$ cat src/rtl/control_registers.sv
`default_nettype none
// +------------------------------------------------------------------------+
// | Module : control_registers                                             |
// | Desc   : Addressable bank of control registers, synchronous write port |
// |          and independent combinational read port.                      |
// | Rev    : 1.0  initial release                                          |
// +------------------------------------------------------------------------+
module control_registers #(
  parameter int DATA_WIDTH = 8,
  parameter int ADDR_WIDTH = 3,
  parameter int NUM_REGS   = 2**ADDR_WIDTH,
  parameter logic [NUM_REGS*DATA_WIDTH-1:0] RESET_VALUE = '0
) (
  input  logic                  clk,
  input  logic                  rst_n,
  input  logic [ADDR_WIDTH-1:0] read_addr,
  input  logic [ADDR_WIDTH-1:0] write_addr,
  input  logic [DATA_WIDTH-1:0] write_data,
  input  logic                  write_enable,
  output logic [DATA_WIDTH-1:0] read_data
);

  logic [NUM_REGS*DATA_WIDTH-1:0] w_regs_flat;

  // Each register decodes its own write strobe; addresses beyond NUM_REGS
  // match no register, so such writes fall away naturally.
  genvar gi;
  generate
    for (gi = 0; gi < NUM_REGS; gi++) begin : g_reg
      logic                  w_wr_sel;
      logic [DATA_WIDTH-1:0] r_q;

      assign w_wr_sel = write_enable && (write_addr == ADDR_WIDTH'(gi));

      always_ff @(posedge clk or negedge rst_n) begin
        if (!rst_n) begin
          r_q <= RESET_VALUE[gi*DATA_WIDTH +: DATA_WIDTH];
        end else if (w_wr_sel) begin
          r_q <= write_data;
        end
      end

      assign w_regs_flat[gi*DATA_WIDTH +: DATA_WIDTH] = r_q;
    end
  endgenerate

  // Unmatched (out-of-range) read addresses keep the zero default.
  always_comb begin
    read_data = '0;
    for (int i = 0; i < NUM_REGS; i++) begin
      if (read_addr == ADDR_WIDTH'(i)) begin
        read_data = w_regs_flat[i*DATA_WIDTH +: DATA_WIDTH];
      end
    end
  end

endmodule
`default_nettype wire

$ cat config.mk
export PLATFORM = asap7
export DESIGN_NAME = control_registers
export DESIGN_NICKNAME = d
export VERILOG_FILES = /design/src/rtl/control_registers.sv
export SDC_FILE = /design/constraint.sdc
export NUM_CORES = 1
export LEC_CHECK = 0
export CORE_UTILIZATION = 70
export CORNER = TC
export CTS_BUF_LIST = BUFx2_ASAP7_75t_R BUFx4_ASAP7_75t_R BUFx8_ASAP7_75t_R
export DETAILED_ROUTE_END_ITERATION = 16
export DONT_BUFFER_PORTS = 1
export GPL_TIMING_DRIVEN = 0
export PLACE_DENSITY_LB_ADDON = 0.12
export SETUP_SLACK_MARGIN = 50.0
export SLEW_MARGIN = 40
export SYNTH_ARGS = -nofsm -noshare
export SYNTH_HDL_FRONTEND = slang
export SYNTH_SLANG_ARGS = --single-unit
$ cat constraint.sdc
# times in ps, capacitances in fF
create_clock -name clk -period 379 [get_ports clk]
set_input_delay 56.85 -clock clk [delete_from_list [all_inputs] [get_ports clk]]
set_output_delay 56.85 -clock clk [all_outputs]
set_load 1 [all_outputs]
## Word level (Yosys, flattened, before mapping)

Index checks and enable logic that the tools add are counted.

| operators by class | value |
|---|---|
| equal/unequal tests | 14 |
| muxes and demuxes | 8 |
| reduce and logical (&&, ||, !) cells | 10 |

Operator list:

| cell | number |
|---|---|
| 8-bit two-way mux | 8 |
| 3-bit == test, second input constant | 8 |
| 3-bit by 2-bit == test with 1-bit output, second input constant | 4 |
| 1-bit logical AND | 8 |
| 3-bit by 1-bit == test with 1-bit output, second input constant | 2 |
| 3-bit logical NOT | 2 |

| word-level totals | value |
|---|---|
| register bits after elaboration | 64 |
| input port bits | 17 |
| output and inout port bits | 8 |
| word-level logic and storage cells | 40 |

## Longest topological paths before layout

| logic depth | value |
|---|---|
| depth after elaboration | 9 |
| gate-level depth with buffers | 6 |
| depth with buffers taken out | 4 |

## Worst setup path before layout

Ideal clock, no wire load.

| timing | value |
|---|---|
| path type | input port to output port |
| from | input port read_addr[2] |
| to | output port read_data[0] |
| arrival time | 189.6 ps |
| data required time | 322.2 ps |
| path slack | 132.5 ps |
| stages on the path | 6 |
| buffers on the path | 2 |
| path through | BUFx3 BUFx6f NAND2x1 OA211x2 AO21x1 AO21x1 |

| between the ends | value |
|---|---|
| word-level cells in the longest chain between the ends | 9 |
| elaborated cells on any way between the ends | 16 |
| classes of those cells | eq/ne: 7; mux: 8; reduce/logical: 1 |

Ends and longest elaborated chain:

| element | RTL line | source |
|---|---|---|
| start, declared | 16 | `input logic [ADDR_WIDTH-1:0] read_addr,` |
| 3-bit logical NOT | 51 | `if (read_addr == ADDR_WIDTH'(i)) begin` |
| 8-bit two-way mux (7 in a row) | 51 |  |
| 8-bit two-way mux * | 51 |  |
| end, declared | 20 | `output logic [DATA_WIDTH-1:0] read_data` |

Every way passes the cells marked *; elsewhere a longest branch is shown, timed or not.

## Final worst setup path

| timing | value |
|---|---|
| from | register g_reg[4].r_q[3] |
| to | output port read_data[3] |

| between the ends | value |
|---|---|
| word-level cells in the longest chain between the ends | 4 |

Ends and longest elaborated chain:

| element | RTL line | source |
|---|---|---|
| start, declared | 31 | `logic [DATA_WIDTH-1:0] r_q;` |
| start signal, assigned | 37 | `r_q <= RESET_VALUE[gi*DATA_WIDTH +: DATA_WIDTH];` |
| start signal, assigned | 39 | `r_q <= write_data;` |
| 8-bit two-way mux (4 in a row) | 51 |  |

No other way between the ends.

==> metrics <==
outcome=finished clean; DRT iter0 DRCs=113; required time of the critical path=322 ps; first-pass GRT wire length=1512 µm; die footprint=107.7 µm²; Worst-path clk slew=31 ps; Worst Setup Start Kind=flop; fin crit period=294.3 ps; routed wire length=983 µm; synth cell count leaders=DFFASRHQNx1, AO21x1, INVx1, NOR2x1, NAND2x1; Post-synth top flop=DFFASRHQNx1; Crit path largest cell delay=71 ps; Post CTS Setup Buffer Count=0; Final setup viols=0; Slew @ Worst Pin=87.58 ps; Worst VDD drop=2.449 mV; clock sinks=64; number of global-route vias before repair=2963; CP dominant cell by count=AO21x1; Final Util=82.86%; Period Utilization, post-route=77.66%; via count=3402; Clock Tree Root=BUFx2; CTS tree=done; power consumption=0.5074 mW; Post-Syn Instances=338; I/O Buffers=0; FP Rows=30; PD cells=9091 nW/µm²; Syn-to-layout area delta=13.59%; Fin Setup TNS=0 ps; area of the multi-input gates=19.93 µm²; post-synthesis cell type count=23; Yosys top cell area share=49.38%; Nets=439; Slew Limit Headroom=72.63%; WL/cell=2.018 µm; Largest regs=g.r_q x64; Clk Latency, worst-skew pair=61 ps; fillers=303; worst hold path class=in -> reg; Final Max Tran Viols=0; sequential share of the synthesized area=49.38%; Post-Syn Area=49.14 µm²; ys async rst share=100.0%; Worst EP arrival=237 ps; register area=24.26 µm²; average cell area after synthesis=0.1454 µm²; fmax=3398 MHz; largest net degree at the start of global routing=65; depth of the CTS H-tree=3; area leader, netlist=DFFASRHQNx1; CTS max path bufs=2; RSZ-0062 raised after global routing=false; Worst Skew=0 ps; Leak Pwr=35.99 nW; First-pass DRT Iterations=4; Final Non-Filler Cells=487; final hold vios=0; GP Congestion=0.5654; gr usage total=11.43%; Overflow after GRT=0; crit-path max FO=2; Post-DP HPWL=683.4 µm; number of synthesized register bits=64; Worst setup EP type=output pin; Largest Register=g.r_q; io pins=25; n_diodes=0; Largest register FFs=64; Synth Warn #=1; core box area=67.36 µm²; chip height=10.38 µm; Num CTS Buffers=9; Max Cap Violations=0; top-count cell post-synth=DFFASRHQNx1; synth top area cells=DFFASRHQNx1, AO21x1, NOR2x1; share of cells above drive strength 1=21.55%; DIE WIDTH=10.38 µm; Post-Place Cells=461; Crit Path Class=reg -> out; critical-path cell list=NAND2x1 -> OA211x2 -> AO21x1 -> AO21x1; crit path max-delay cell type=DFFASRHQNx1; vias per cell=6.986; Routed Antenna Nets=0; Initial Util=72.94%; drt drc=0
==> path summary, 6_finish.rpt <==
path | cells after the start | from | slack, ps | endpoint
max in group asynchronous | 2 | rst_n | 327 | g_reg[7].r_q[2]$_DFFE_PN0P_
max reg2reg | 2 | g_reg[1].r_q[4]$_DFFE_PN0P_ | 253 | g_reg[1].r_q[4]$_DFFE_PN0P_
min | 2 | write_data[1] | 7 | g_reg[0].r_q[1]$_DFFE_PN0P_
min in group asynchronous | 2 | rst_n | 14 | g_reg[6].r_q[0]$_DFFE_PN0P_
min reg2reg | 2 | g_reg[0].r_q[5]$_DFFE_PN0P_ | 68 | g_reg[0].r_q[5]$_DFFE_PN0P_
max | 4 | g_reg[4].r_q[3]$_DFFE_PN0P_ | 85 | read_data[3]
==> metal layers <==
metal  wire (µm)  vias up  track usage (%)
M5            44        0            4.526
M1             -     1235                -
M2           292     1792            26.66
M7             0        -                0
M3           482      333            22.50
M4           163       42            2.640
M6             0        0                0
==> final cells by class <==
type	instances	area share (%)
sequential	64	43.47
multi-input combinational	205	35.71
buffer	22	5.094
tie	64	5.016
inverter	46	3.683
tap	60	3.135
clock buffer	13	2.064
timing repair buffer	10	1.489
clock inverter	3	0.3396
==> placed cells by master (no fill, tap or decap), types with 3 or more instances in the layout <==
cell type | Yosys | routed
OA211x2 | 8 | 8
OA21x2 | 16 | 16
OAI21x1 | 8 | 8
BUFx6f | 11 | 11
NOR2x1 | 42 | 42
AO21x2 | 4 | 4
INVx1 | 43 | 43
OR4x1 | 3 | 3
OR2x2 | 8 | 8
NAND2x1 | 24 | 24
INVx2 | 3 | 5
AO221x1 | 16 | 16
BUFx2 | 5 | 25
BUFx8 | 0 | 3
DFFASRHQNx1 | 64 | 64
TIEHIx1 | 1 | 64
AO21x1 | 60 | 60
BUFx3 | 4 | 4
AND4x1 | 10 | 10
==> repair_timing <==
action                                  4_1_cts  5_1_grt
endpoints found under the hold margin       120        0
endpoints found under the setup margin        0        0
hold buffers                                 10        0
==> critical path: cells and delay by family (launching register included) <==
kind             cells  cell delay [ps]
AO/OA/AOI/OAI        3               89
flip-flops           1               71
AND/OR/NAND/NOR      1               15
==> power by group <==
group	total, mW	internal (mW)	switching (mW)	leakage (nW)
clock	0.117	0.0487	0.0681	1.41
combinational	0.135	0.0719	0.0626	23.3
sequential	0.256	0.224	0.0317	11.3
total	0.507	0.345	0.162	36.0
==> cells by family (layout without fill, tap and decap cells) <==
logic type,count (synthesis),count (layout),share of synthesized area [%]
compound gates,112,112,23.38
simple gates,93,93,17.18
buf+inv,68,94,9.970
flops,64,64,49.38
other cells,1,64,0.08902
==> through the flow <==
| stage | setup slack [ps] | hold slack, ps | instance area, µm² |
|---|---|---|---|
| finish | 84.69 | 6.532 | 55.81 |
| global route | 79.11 | 0.7923 | 55.81 |
| CTS | 85.59 | 5.241 | 55.81 |
| detailed placement | 119.0 | 36.51 | 53.64 |
| global placement | 120.3 | 36.62 | 53.64 |
| floorplan | 132.5 | 35.69 | 51.89 |
No activity file was read; power rests on OpenSTA's default activity.
